## src/rtl/fetch_bundle_stage_pkg.sv

```systemverilog
// Shared types and constants for the bundle fetch stage.
package fetch_bundle_stage_pkg;

  // Default geometry of an instruction bundle and its index
  localparam int FB_PC_W     = 4;
  localparam int FB_SLOT0_W  = 32;
  localparam int FB_SLOT1_W  = 16;
  localparam int FB_BUNDLE_W = FB_SLOT0_W + FB_SLOT1_W;

  // Fetch control states
  typedef enum logic [1:0] {
    ST_IDLE = 2'd0,
    ST_RUN  = 2'd1,
    ST_HALT = 2'd2
  } fetch_state_e;

  // Full-length slot lives in the upper bits of the bundle
  function automatic logic [FB_SLOT0_W-1:0] slot0_of(input logic [FB_BUNDLE_W-1:0] bundle);
    return bundle[FB_BUNDLE_W-1:FB_SLOT1_W];
  endfunction

  // Compressed slot lives in the lower bits of the bundle
  function automatic logic [FB_SLOT1_W-1:0] slot1_of(input logic [FB_BUNDLE_W-1:0] bundle);
    return bundle[FB_SLOT1_W-1:0];
  endfunction

endpackage

```

## src/rtl/fetch_bundle_stage_if_id_reg.sv

```systemverilog
// IF/ID pipeline register: holds {slot0, slot1, pc} with a valid/ready
// handshake toward decode. Flush beats load; load beats drain.
module fetch_bundle_stage_if_id_reg
  import fetch_bundle_stage_pkg::*;
#(
  parameter int PC_W    = FB_PC_W,
  parameter int SLOT0_W = FB_SLOT0_W,
  parameter int SLOT1_W = FB_SLOT1_W
) (
  input  logic               clk,
  input  logic               reset,
  input  logic               load,
  input  logic               flush,
  input  logic [SLOT0_W-1:0] load_slot0,
  input  logic [SLOT1_W-1:0] load_slot1,
  input  logic [PC_W-1:0]    load_pc,
  input  logic               id_ready,
  output logic               id_valid,
  output logic [SLOT0_W-1:0] id_slot0,
  output logic [SLOT1_W-1:0] id_slot1,
  output logic [PC_W-1:0]    id_pc
);

  logic               valid_reg;
  logic [SLOT0_W-1:0] slot0_reg;
  logic [SLOT1_W-1:0] slot1_reg;
  logic [PC_W-1:0]    pc_reg;

  // Register update: reset clears, flush drops, load captures, accept drains
  always_ff @(posedge clk) begin
    if (!reset) begin
      valid_reg <= 1'b0;
      slot0_reg <= '0;
      slot1_reg <= '0;
      pc_reg    <= '0;
    end else if (flush) begin
      valid_reg <= 1'b0;
    end else if (load) begin
      valid_reg <= 1'b1;
      slot0_reg <= load_slot0;
      slot1_reg <= load_slot1;
      pc_reg    <= load_pc;
    end else if (valid_reg && id_ready) begin
      valid_reg <= 1'b0;
    end
  end

  assign id_valid = valid_reg;
  assign id_slot0 = slot0_reg;
  assign id_slot1 = slot1_reg;
  assign id_pc    = pc_reg;

endmodule

```

## src/rtl/fetch_bundle_stage.sv

```systemverilog
// Bundle fetch stage: owns the PC, drives the instruction-memory index,
// captures returned bundles into the IF/ID register, handles redirects
// and stops on an empty bundle.
module fetch_bundle_stage
  import fetch_bundle_stage_pkg::*;
#(
  parameter int PC_W         = FB_PC_W,
  parameter int SLOT0_W      = FB_SLOT0_W,
  parameter int SLOT1_W      = FB_SLOT1_W,
  parameter bit HALT_ON_ZERO = 1'b1
) (
  input  logic                       clk,
  input  logic                       reset,
  output logic [PC_W-1:0]            pc_4bits,
  input  logic [SLOT0_W+SLOT1_W-1:0] bundle_in,
  input  logic                       redirect_valid,
  input  logic [PC_W-1:0]            redirect_pc,
  input  logic                       id_ready,
  output logic                       id_valid,
  output logic [SLOT0_W-1:0]         id_slot0,
  output logic [SLOT1_W-1:0]         id_slot1,
  output logic [PC_W-1:0]            id_pc,
  output logic                       halted
);

  localparam int BUNDLE_W = SLOT0_W + SLOT1_W;

  fetch_state_e    state_reg, state_next;
  logic [PC_W-1:0] pc_reg, pc_next;
  logic            load, flush, adv, bundle_empty;

  assign bundle_empty = (bundle_in == '0);
  assign adv          = (state_reg == ST_RUN) && (!id_valid || id_ready);

  // State and PC registers
  always_ff @(posedge clk) begin
    if (!reset) begin
      state_reg <= ST_IDLE;
      pc_reg    <= '0;
    end else begin
      state_reg <= state_next;
      pc_reg    <= pc_next;
    end
  end

  // Next state, next PC and IF/ID controls; redirect overrides everything
  always_comb begin
    state_next = state_reg;
    pc_next    = pc_reg;
    load       = 1'b0;
    flush      = 1'b0;
    if (redirect_valid) begin
      state_next = ST_RUN;
      pc_next    = redirect_pc;
      flush      = 1'b1;
    end else begin
      case (state_reg)
        ST_IDLE: state_next = ST_RUN;
        ST_RUN: begin
          if (adv) begin
            if (HALT_ON_ZERO && bundle_empty) begin
              // Hold PC at the empty index; held bundle still drains
              state_next = ST_HALT;
            end else begin
              load    = 1'b1;
              pc_next = pc_reg + PC_W'(1);
            end
          end
        end
        ST_HALT: state_next = ST_HALT;
        default: state_next = ST_IDLE;
      endcase
    end
  end

  fetch_bundle_stage_if_id_reg #(
    .PC_W    (PC_W),
    .SLOT0_W (SLOT0_W),
    .SLOT1_W (SLOT1_W)
  ) u_if_id_reg (
    .clk        (clk),
    .reset      (reset),
    .load       (load),
    .flush      (flush),
    .load_slot0 (bundle_in[BUNDLE_W-1:SLOT1_W]),
    .load_slot1 (bundle_in[SLOT1_W-1:0]),
    .load_pc    (pc_reg),
    .id_ready   (id_ready),
    .id_valid   (id_valid),
    .id_slot0   (id_slot0),
    .id_slot1   (id_slot1),
    .id_pc      (id_pc)
  );

  assign pc_4bits = pc_reg;
  assign halted   = (state_reg == ST_HALT);

endmodule

```

## config.mk

```make
export PLATFORM = ihp-sg13g2
export DESIGN_NAME = fetch_bundle_stage
export DESIGN_NICKNAME = d
export VERILOG_FILES = /design/src/rtl/fetch_bundle_stage_pkg.sv /design/src/rtl/fetch_bundle_stage_if_id_reg.sv /design/src/rtl/fetch_bundle_stage.sv
export SDC_FILE = /design/constraint.sdc
export NUM_CORES = 1
export LEC_CHECK = 0
export ABC_CLOCK_PERIOD_IN_PS = 1150
export BUFFER_PORTS_ARGS = -buffer_cell sg13g2_buf_2
export CAP_MARGIN = 20
export CORE_AREA = 18 18 145 148
export CTS_CLUSTER_DIAMETER = 200
export DETAILED_ROUTE_END_ITERATION = 8
export DIE_AREA = 0 0 163 166
export PLACE_DENSITY = 0.57
export SYNTH_ARGS = -nofsm -noshare
export SYNTH_HDL_FRONTEND = slang
export SYNTH_SLANG_ARGS = --single-unit
```

## constraint.sdc

```tcl
create_clock -name clk -period 1.15 [get_ports clk]
set_clock_uncertainty 0.05 [all_clocks]
set_input_delay 0.115 -clock clk [delete_from_list [all_inputs] [get_ports clk]]
set_output_delay 0.115 -clock clk [all_outputs]
set_load 0.01 [all_outputs]
```

==> results of run 1 <==
-- report_power, final --
group	total [mW]	internal (mW)	switching [mW]
logic	0.660	0.379	0.282
clock network	1.67	1.06	0.610
registers	2.94	2.90	0.0404
-- cell type report --
type                    instances  area, um^2  area share [%]
clock buffers                  17         392            4.22
clock inverters                 5        27.2           0.293
inverters                       4        21.8           0.235
multi-input cells             217        2150            23.1
flip-flops and latches         59        2890            31.2
tie cells                      59         428            4.61
repair buffers                283        3370            36.3
-- stage by stage --
step / total power [mW] / util, % / setup TNS, ns / instances / instance area (um^2)
final: 5.27 / 57.0 / -0.164 / 644 / 9280
after global routing: 5.45 / 57.0 / -2.75 / 644 / 9280
after CTS: 5.26 / 55.8 / -0.172 / 643 / 9090
after detailed placement: 3.46 / 47.6 / -11.14 / 566 / 7760
after global placement: 3.45 / 47.6 / -11.41 / 566 / 7760
after floorplan: 3.18 / - / -1.46 / 372 / 5960
-- worst reg2reg max path: stages, from the launching register on --
cell	delay, ns
dfrbpq_2	0.18
nor2b_2	0.08
or3_1	0.17
nor2_2	0.08
buf_8	0.09
and2_2	0.14
buf_8	0.10
buf_8	0.07
o21ai_1	0.07
-- cells by family (layout without fill, tap and decap cells) --
kind of cell / Yosys count / count (layout) / synth area share [%]
compound gates: 62 / 62 / 10.5
mux: 2 / 2 / 0.661
simple gates: 152 / 152 / 26.8
flops: 59 / 59 / 52.6
xor+xnor: 1 / 1 / 0.264
buf+inv: 37 / 309 / 9.08
other cells: 1 / 59 / 0.132
-- cell usage in the layout, fill, tap and decap left out, types with 2 or more instances in the layout --
cell type,instances
nor4_2,10
nor3_1,5
nor4_1,3
nand3_1,4
mux2_1,2
a221oi_1,2
buf_2,125
or3_1,2
dfrbpq_1,58
buf_8,41
a21oi_1,2
dlygate4sd3_1,51
nand2_1,58
nand2b_1,2
nor2_1,6
buf_4,5
inv_1,9
tiehi,59
buf_16,5
o21ai_1,57
nand4_1,55
buf_1,73
-- layer usage --
| layer | vias to the layer above | share of wire (%) |
|---|---|---|
| Metal5 | - | 0.084 |
| Metal4 | 6 | 1.7 |
| Metal3 | 75 | 45 |
| Metal2 | 1540 | 53 |
| Metal1 | 1797 | - |
-- what timing repair did --
| action | in CTS | in global routing |
|---|---|---|
| resized for setup | 7 | 15 |
| hold endpoints to repair | 51 | 0 |
| setup endpoints to repair | 50 | 52 |
| setup buffers | 4 | 1 |
| hold buffers | 51 | 0 |
| cloned | 0 | 0 |
| pin swaps | 2 | 53 |
-- path summary, 6_finish.rpt --
path | cells past startpoint | slack [ns] | start | to
worst max-delay path | 8 | -0.02 | u_if_id_reg.id_valid$_SDFFE_PP0P_ | u_if_id_reg.id_slot0[14]$_SDFFE_PN0P_
worst min-delay path | 3 | 0.02 | reset | pc_4bits[3]$_SDFFE_PN0P_
worst max register to register | 8 | -0.02 | u_if_id_reg.id_valid$_SDFFE_PP0P_ | u_if_id_reg.id_slot0[14]$_SDFFE_PN0P_
worst min register to register | 2 | 0.25 | u_if_id_reg.id_slot1[13]$_SDFFE_PN0P_ | u_if_id_reg.id_slot1[13]$_SDFFE_PN0P_
==> reports/results.ini, run 1 <==
[global_route]
antenna_found_initial=0
grt_pass1_wl_mm=23.9
metal4_usage_pct=0.0327
overflow=0
grt_max_degree=17
use_metal3_pct=12.6
metal2_usage_pct=19.2
grt_pass1_vias=3616
grt_busiest_layer=Metal2
grtUsageTotal_pct=7.80

[placed_design]
preCtsSetupSlack_ns=-0.230
port_buffers=113
gp_congestion=0.568
dp_hpwl_mm=11.6

[sta]
fin_ws_ns=-0.0167
hold_viol=0
finalCritPeriodShare_pct=101
fmax_mhz=857
setup_viol=19
slew_headroom_pct=91.9
timing.hold.ws_ns=0.0224
rsz0062_at_grt=true
report.final.slew_viol_count=0
drv_fanout=1
fin_crit_ns=1.17
tightest_slew_ns=0.203

[logic_synthesis]
synth_cells=314
yosys.area.top_type=dfrbpq_1
synth_cell_types=27
syn_area_um2=5490
synth_warnings=1
synth_top_area_share_pct=52.6
synth_seq_cells=59
syn_avg_cell_area_um2=17.5
synthTopCellsByArea=dfrbpq_1 (53%), nand4_1 (11%), o21ai_1 (9.4%)
yosysMostFrequentCell=dfrbpq_1
ys.flop_type=dfrbpq_1
synth.top_cells.by_count=dfrbpq_1 (59), nand2_1 (58), o21ai_1 (57)
seq_area_frac_synth_pct=52.6

[cells_and_area]
largest_register_ff_count=32
drive_above_1_share_pct=29.7
area_growth_pct=68.9
nFillCells=911
layout.nets=697
num_antenna_cells=0

[floorplan]
core_area_um2=16300
num_tap_cells=0
die_width_um=163
rows=34
pin_count=114
fp.dieH_um=166
initial_core_util_pct=33.7
dieArea_um2=27100

[setup_path]
critPathSlowestCell=dfrbpq_2
cp_num_buf_inv=3
crit_top_cell=buf_8
startpoint_type=flip-flop
max_stage_delay_ns=0.18
path_cells=nor2b_2 > or3_1 > nor2_2 > buf_8 > and2_2 > buf_8 > buf_8 > o21ai_1
arrival_ns=1.32
worst-setup-path-type=reg2reg
required_ns=1.30
worst-path-max-fanout=5
crit_family=simple AND/OR/NAND/NOR gates
worst_setup_path_end_kind=flip-flop

[detailed_routing]
drtPass1Iterations=4
finalWirelength_mm=15.4
detail-route-antenna-nets=0
wire_per_inst_um=23.9
wl_metal4_um=257
route.detailed.drc=0
vias=3418
wl_metal2_mm=8.23
dr.first_iter.drc_count=216
routed-wl-metal3_mm=6.89
viasPerCell=5.31

[pwr]
ir_drop_mv=10.5
p_per_area_nw_per_um2=567
p_leak_nw=511

[clock_tree]
clock_latency_ns=0.33
htreeDepth=4
cts_root_buffer=buf_4
clock-sinks=59
cts.path.max_buffers=2
path_clk_slew_ns=0.03
numCtsBuffers=17
tritoncts=built

[run]
maxCapViolCount=0

[outcome]
violations=fanout limit, setup timing
outcome=finished with violations

[worst_hold_path]
min_path_type=in2reg

No activity file was read; power rests on OpenSTA's default activity.
==> run 2, diff against run 1 <==
Settings changed: CORE_AREA 18 18 145 148 to 18 18 129 132, DIE_AREA 0 0 163 166 to 0 0 147 150, PLACE_DENSITY 0.57 to 0.73.
==> reports/results.ini, run 2 (same netlist as run 1, synthesis figures left out) <==
[cells_and_area]
mostFrequentLayoutCell=buf_2  ; unchanged
drive_above_1_share_pct=27.6  ; was 29.7%
fin_cells=656  ; was 644
layout.nets=709  ; was 697
largest_register_ff_count=32  ; unchanged
area_growth_pct=65.4  ; was 68.9%
num_antenna_cells=0  ; unchanged
final_cell_mix=buf_2 (131), buf_1 (94), dfrbpq_1 (59), tiehi (59), nand2_1 (58)  ; was buf_2 (125), buf_1 (73), tiehi (59)

[sta]
report.final.slew_viol_count=0  ; unchanged
fmax_mhz=827  ; was 857 MHz
tightest_slew_ns=0.205  ; was 0.203 ns
fin_ws_ns=-0.0598  ; was -0.0167 ns
hold_viol=0  ; unchanged
setup_tns_ns=-0.190  ; was -0.164 ns
finalCritPeriodShare_pct=105  ; was 101%
drv_fanout=1  ; unchanged
slew_headroom_pct=91.8  ; was 91.9%
setup_viol=11  ; was 19
fin_crit_ns=1.21  ; was 1.17 ns
rsz0062_at_grt=true  ; unchanged
timing.hold.ws_ns=0.0198  ; was 0.0224 ns

[placed_design]
dp_hpwl_mm=11.3  ; was 11.6 mm
dp.cells=572  ; was 566
port_buffers=113  ; unchanged
gp_congestion=0.559  ; was 0.568

[pwr]
ir_drop_mv=12.5  ; was 10.5 mV
p_leak_nw=271  ; was 511 nW
power.total_mw=5.24  ; was 5.27 mW
p_per_area_nw_per_um2=576  ; was 567 nW/um^2

[setup_path]
crit_family=simple AND/OR/NAND/NOR gates  ; unchanged
cp_num_buf_inv=3  ; unchanged
worst-setup-path-type=reg2reg  ; unchanged
reg2regPathDepth=8  ; unchanged
crit_top_cell=buf_8  ; unchanged
worst-path-max-fanout=5  ; unchanged
critPathSlowestCell=dfrbpq_1  ; was dfrbpq_2
cp-startpoint=u_if_id_reg.id_valid$_SDFFE_PP0P_  ; unchanged
worst_setup_path_end_kind=flip-flop  ; unchanged
arrival_ns=1.34  ; was 1.32 ns
cp.depth=8  ; unchanged
max_stage_delay_ns=0.18  ; about the same
required_ns=1.28  ; was 1.30 ns
r2r_start=u_if_id_reg.id_valid$_SDFFE_PP0P_  ; unchanged
path_cells=nor2b_2 > or3_1 > nor2_2 > buf_2 > buf_8 > buf_8 > nand4_1 > o21ai_1  ; was nor2b_2 > or3_1 > nor2_2 > buf_8 > and2_2 > buf_8 > buf_8 > o21ai_1
startpoint_type=flip-flop  ; unchanged

[detailed_routing]
wl_metal4_um=811  ; was 257 um
wl_metal2_mm=8.39  ; was 8.23 mm
routed-wl-metal3_mm=6.29  ; was 6.89 mm
finalWirelength_mm=15.5  ; was 15.4 mm
detail-route-antenna-nets=0  ; unchanged
drtPass1Iterations=4  ; unchanged
route.detailed.drc=0  ; unchanged
viasPerCell=5.44  ; was 5.31
vias=3571  ; was 3418
routed.top_layer=Metal4  ; was Metal5
wire_per_inst_um=23.6  ; was 23.9 um
dr.first_iter.drc_count=359  ; was 216

[global_route]
overflow=0  ; unchanged
antenna_found_initial=0  ; unchanged
grt_pass1_vias=3503  ; was 3616
grt_max_degree=17  ; unchanged
grt_pass1_wl_mm=23.0  ; was 23.9 mm
grtUsageTotal_pct=9.44  ; was 7.80%

[clock_tree]
cts_root_buffer=buf_4  ; unchanged
numCtsBuffers=17  ; unchanged
tritoncts=built  ; unchanged
clock-sinks=59  ; unchanged
htreeDepth=4  ; unchanged
clock_latency_ns=0.33  ; about the same
cts.path.max_buffers=2  ; unchanged
path_clk_slew_ns=0.03  ; about the same

[worst_hold_path]
min_path_type=in2reg  ; unchanged
hold_start=reset  ; unchanged
hold_path_depth=3  ; unchanged

[floorplan]
core_area_um2=12100  ; was 16300 um^2
initial_core_util_pct=45.4  ; was 33.7%
dieArea_um2=22100  ; was 27100 um^2
die_width_um=147  ; was 163 um
fp.dieH_um=150  ; was 166 um
num_tap_cells=0  ; unchanged
pin_count=114  ; unchanged
rows=29  ; was 34

[run]
maxCapViolCount=0  ; unchanged

[outcome]
outcome=finished with violations  ; unchanged
violations=fanout limit, setup timing  ; unchanged

run 2: stage by stage:
step	area, um^2	worst slack [ns]	util [%]
3_3_place_gp	7520	-0.209	62.1
5_1_grt	9090	-0.124	75.1
4_1_cts	8820	-0.0169	72.9
2_1_floorplan	5960	-0.0291	-
6_report	9090	-0.0598	75.1
3_5_place_dp	7540	-0.387	62.3
run 2: path summary, 6_finish.rpt:
kind	to	slack, ns
setup / recovery	u_if_id_reg.id_slot0[7]$_SDFFE_PN0P_	-0.06
hold / removal	state_reg[0]$_SDFFE_PN0P_	0.02
setup reg to reg	u_if_id_reg.id_slot0[7]$_SDFFE_PN0P_	-0.06
hold reg to reg	u_if_id_reg.id_slot0[29]$_SDFFE_PN0P_	0.24
run 2: cell type report:
type / count / area (um^2)
clock inverters: 5 / 27.2
tie cells: 59 / 428
clock buffers: 17 / 392
fillers: 508 / 3010
inverters: 4 / 21.8
flip-flops and latches: 59 / 2890
repair buffers: 295 / 3180
multi-input cells: 217 / 2150
run 2: timing repair:
item / in CTS / in global routing
gates resized for setup: 6 / 20
endpoints found under the hold margin: 50 / 0
endpoints found under the setup margin: 51 / 54
hold buffers: 51 / 0
pin swaps: 2 / 18
gates cloned: 0 / 0
setup buffers: 0 / 11
run 2: where the power goes:
group / internal [mW] / switching, mW / total [mW]
logic: 0.349 / 0.280 / 0.629
registers: 2.90 / 0.0425 / 2.94
clock network: 1.06 / 0.610 / 1.67
total: 4.30 / 0.933 / 5.24
run 2: worst reg2reg max path, stage by stage (launching register included):
cell      delay [ns]
dfrbpq_1        0.18
nor2b_2         0.09
or3_1           0.15
nor2_2          0.11
buf_2           0.11
buf_8           0.08
buf_8           0.07
nand4_1         0.12
o21ai_1         0.10
run 2: per-layer routing:
| layer | vias to the layer above | global-route usage, % |
|---|---|---|
| Metal5 | - | 0 |
| Metal4 | 0 | 0.366 |
| Metal3 | 150 | 13.4 |
| Metal2 | 1601 | 25.8 |
| Metal1 | 1820 | - |
==> run 3, diff against run 2 <==
--- a/config.mk
+++ b/config.mk
@@ -14,4 +14,5 @@
 export DIE_AREA = 0 0 147 150
 export PLACE_DENSITY = 0.73
+export REMOVE_ABC_BUFFERS = 1
 export SYNTH_ARGS = -nofsm -noshare
 export SYNTH_HDL_FRONTEND = slang
==> constraint.sdc (replaced) <==
create_clock -name clk -period 1.15 [get_ports clk]
set_clock_uncertainty 0.05 [all_clocks]
set_input_delay 0 -clock clk [delete_from_list [all_inputs] [get_ports clk]]
set_output_delay 0 -clock clk [all_outputs]
set_load 0.01 [all_outputs]
==> reports/results.ini, run 3 (same netlist as run 1, synthesis figures left out) <==
[sta]
report.final.slew_viol_count=0  ; unchanged
hold_viol=0  ; unchanged
tightest_slew_ns=0.216  ; was 0.205 ns
fmax_mhz=881  ; was 827 MHz
drv_fanout=1  ; unchanged
fin_crit_ns=1.14  ; was 1.21 ns
fin_ws_ns=0.0145  ; was -0.0598 ns
slew_headroom_pct=91.4  ; was 91.8%
timing.hold.ws_ns=0.0141  ; was 0.0198 ns
finalCritPeriodShare_pct=98.7  ; was 105%
setup_tns_ns=0  ; was -0.190 ns
setup_viol=0  ; was 11
rsz0062_at_grt=true  ; unchanged

[detailed_routing]
routed.top_layer=Metal4  ; unchanged
finalWirelength_mm=14.7  ; was 15.5 mm
wire_per_inst_um=23.2  ; was 23.6 um
drtPass1Iterations=5  ; was 4
wl_metal4_um=562  ; was 811 um
vias=3401  ; was 3571
routed-wl-metal3_mm=6.09  ; was 6.29 mm
dr.first_iter.drc_count=205  ; was 359
viasPerCell=5.37  ; was 5.44
detail-route-antenna-nets=0  ; unchanged
route.detailed.drc=0  ; unchanged
wl_metal2_mm=8.05  ; was 8.39 mm

[clock_tree]
numCtsBuffers=17  ; unchanged
clock-sinks=59  ; unchanged
tritoncts=built  ; unchanged
clock_latency_ns=0.33  ; about the same
htreeDepth=4  ; unchanged
cts.path.max_buffers=2  ; unchanged
path_clk_slew_ns=0.03  ; about the same
cts_root_buffer=buf_4  ; unchanged

[pwr]
ir_drop_mv=10.9  ; was 12.5 mV
p_leak_nw=273  ; was 271 nW
p_per_area_nw_per_um2=578  ; was 576 nW/um^2
power.total_mw=5.20  ; was 5.24 mW

[floorplan]
core_area_um2=12100  ; unchanged
num_tap_cells=0  ; unchanged
rows=29  ; unchanged
pin_count=114  ; unchanged
initial_core_util_pct=45.4  ; unchanged
dieArea_um2=22100  ; unchanged
fp.dieH_um=150  ; unchanged
die_width_um=147  ; unchanged

[cells_and_area]
area_growth_pct=63.8  ; was 65.4%
fin_util_pct=74.4  ; was 75.1%
mostFrequentLayoutCell=buf_2  ; unchanged
num_antenna_cells=0  ; unchanged
final_cell_mix=buf_2 (123), buf_1 (68), dlygate4sd3_1 (59), dfrbpq_1 (59), tiehi (59)  ; was buf_2 (131), buf_1 (94), dfrbpq_1 (59), tiehi (59), nand2_1 (58)
largest_register_ff_count=32  ; unchanged
fin_cells=633  ; was 656
layout.nets=686  ; was 709
drive_above_1_share_pct=27.0  ; was 27.6%
final_area_um2=9000  ; was 9090 um^2

[setup_path]
startpoint_type=flip-flop  ; unchanged
arrival_ns=1.27  ; was 1.34 ns
reg2regPathDepth=7  ; was 8
r2r_start=u_if_id_reg.id_valid$_SDFFE_PP0P_  ; unchanged
worst_setup_path_end_kind=flip-flop  ; unchanged
worst-path-max-fanout=8  ; was 5
required_ns=1.29  ; was 1.28 ns
reg2reg_to=u_if_id_reg.id_slot0[30]$_SDFFE_PN0P_  ; was u_if_id_reg.id_slot0[7]$_SDFFE_PN0P_
rrSetupSlack_ns=0.01  ; was -0.06 ns
worst-setup-path-type=reg2reg  ; unchanged

[worst_hold_path]
min_path_type=in2reg  ; unchanged
min_to=pc_4bits[1]$_SDFFE_PN0P_  ; was state_reg[0]$_SDFFE_PN0P_
hold_start=bundle_in[44]  ; was reset
hold_path_depth=6  ; was 3

[outcome]
outcome=finished with violations  ; unchanged
violations=fanout limit  ; was fanout limit, setup timing

[placed_design]
place_area_um2=7320  ; was 7540 um^2
dp_hpwl_mm=10.9  ; was 11.3 mm
preCtsSetupSlack_ns=-0.209  ; was -0.387 ns
gp_congestion=0.535  ; was 0.559
dp.cells=550  ; was 572
port_buffers=113  ; unchanged

[global_route]
overflow=0  ; unchanged
antenna_found_initial=0  ; unchanged
grt_max_degree=17  ; unchanged
grtUsageTotal_pct=9.25  ; was 9.44%
grt_pass1_vias=3532  ; was 3503
grt_pass1_wl_mm=22.6  ; was 23.0 mm

[run]
maxCapViolCount=0  ; unchanged

-- run 3: cell types whose count changed in the layout (fill, tap and decap cells not counted), moves of 2 or more --
| cell | change |
|---|---|
| buf_1 | -26 |
| buf_2 | -8 |
| buf_4 | -2 |
| buf_8 | +5 |
| dlygate4sd3_1 | +8 |
| nor4_1 | +4 |
| nor4_2 | -4 |
-- run 3: power by group --
part | total [mW] | switching (mW) | internal, mW
registers | 2.94 | 0.0392 | 2.90
clock network | 1.64 | 0.580 | 1.06
logic | 0.626 | 0.271 | 0.355
-- run 3: worst max-delay path: stages, from the launching register on --
cell and delay, ns:
dfrbpq_1 0.17, nor2b_1 0.08, or3_1 0.17, nor2_2 0.13
buf_2 0.13, buf_8 0.09, nand4_1 0.11, o21ai_1 0.07
-- run 3: repair_timing --
| item | 4_1_cts | 5_1_grt |
|---|---|---|
| endpoints found under the setup margin | 53 | 54 |
| gates resized for setup | 4 | 28 |
| endpoints found under the hold margin | 55 | 0 |
| setup buffers | 0 | 2 |
| hold buffers | 59 | 0 |
| pin swaps | 2 | 42 |
-- run 3: worst max path at each step --
stage | start | to | cells past startpoint
4_1_cts | u_if_id_reg.id_valid$_SDFFE_PP0P_ | u_if_id_reg.id_slot1[6]$_SDFFE_PN0P_ | 7
2_1_floorplan | u_if_id_reg.id_valid$_SDFFE_PP0P_ | u_if_id_reg.id_pc[0]$_SDFFE_PN0P_ | 5
3_5_place_dp | bundle_in[32] | u_if_id_reg.id_slot0[12]$_SDFFE_PN0P_ | 9
3_3_place_gp | bundle_in[32] | u_if_id_reg.id_slot1[15]$_SDFFE_PN0P_ | 9
6_report | u_if_id_reg.id_valid$_SDFFE_PP0P_ | u_if_id_reg.id_slot0[30]$_SDFFE_PN0P_ | 7
5_1_grt | u_if_id_reg.id_valid$_SDFFE_PP0P_ | u_if_id_reg.id_slot1[1]$_SDFFE_PN0P_ | 7
-- run 3: routing by layer --
metal | track usage, % | vias up
Metal1 | - | 1774
Metal2 | 24.4 | 1534
Metal3 | 13.7 | 93
Metal4 | 0.366 | 0
Metal5 | 0 | -
-- run 3: final cells by class --
class / instances / area, um^2
clock inverter: 5 / 27.2
sequential: 59 / 2890
clock buffer: 17 / 392
tie: 59 / 428
fill: 542 / 3100
multi-input combinational: 217 / 2100
timing repair buffer: 272 / 3140
inverter: 4 / 21.8
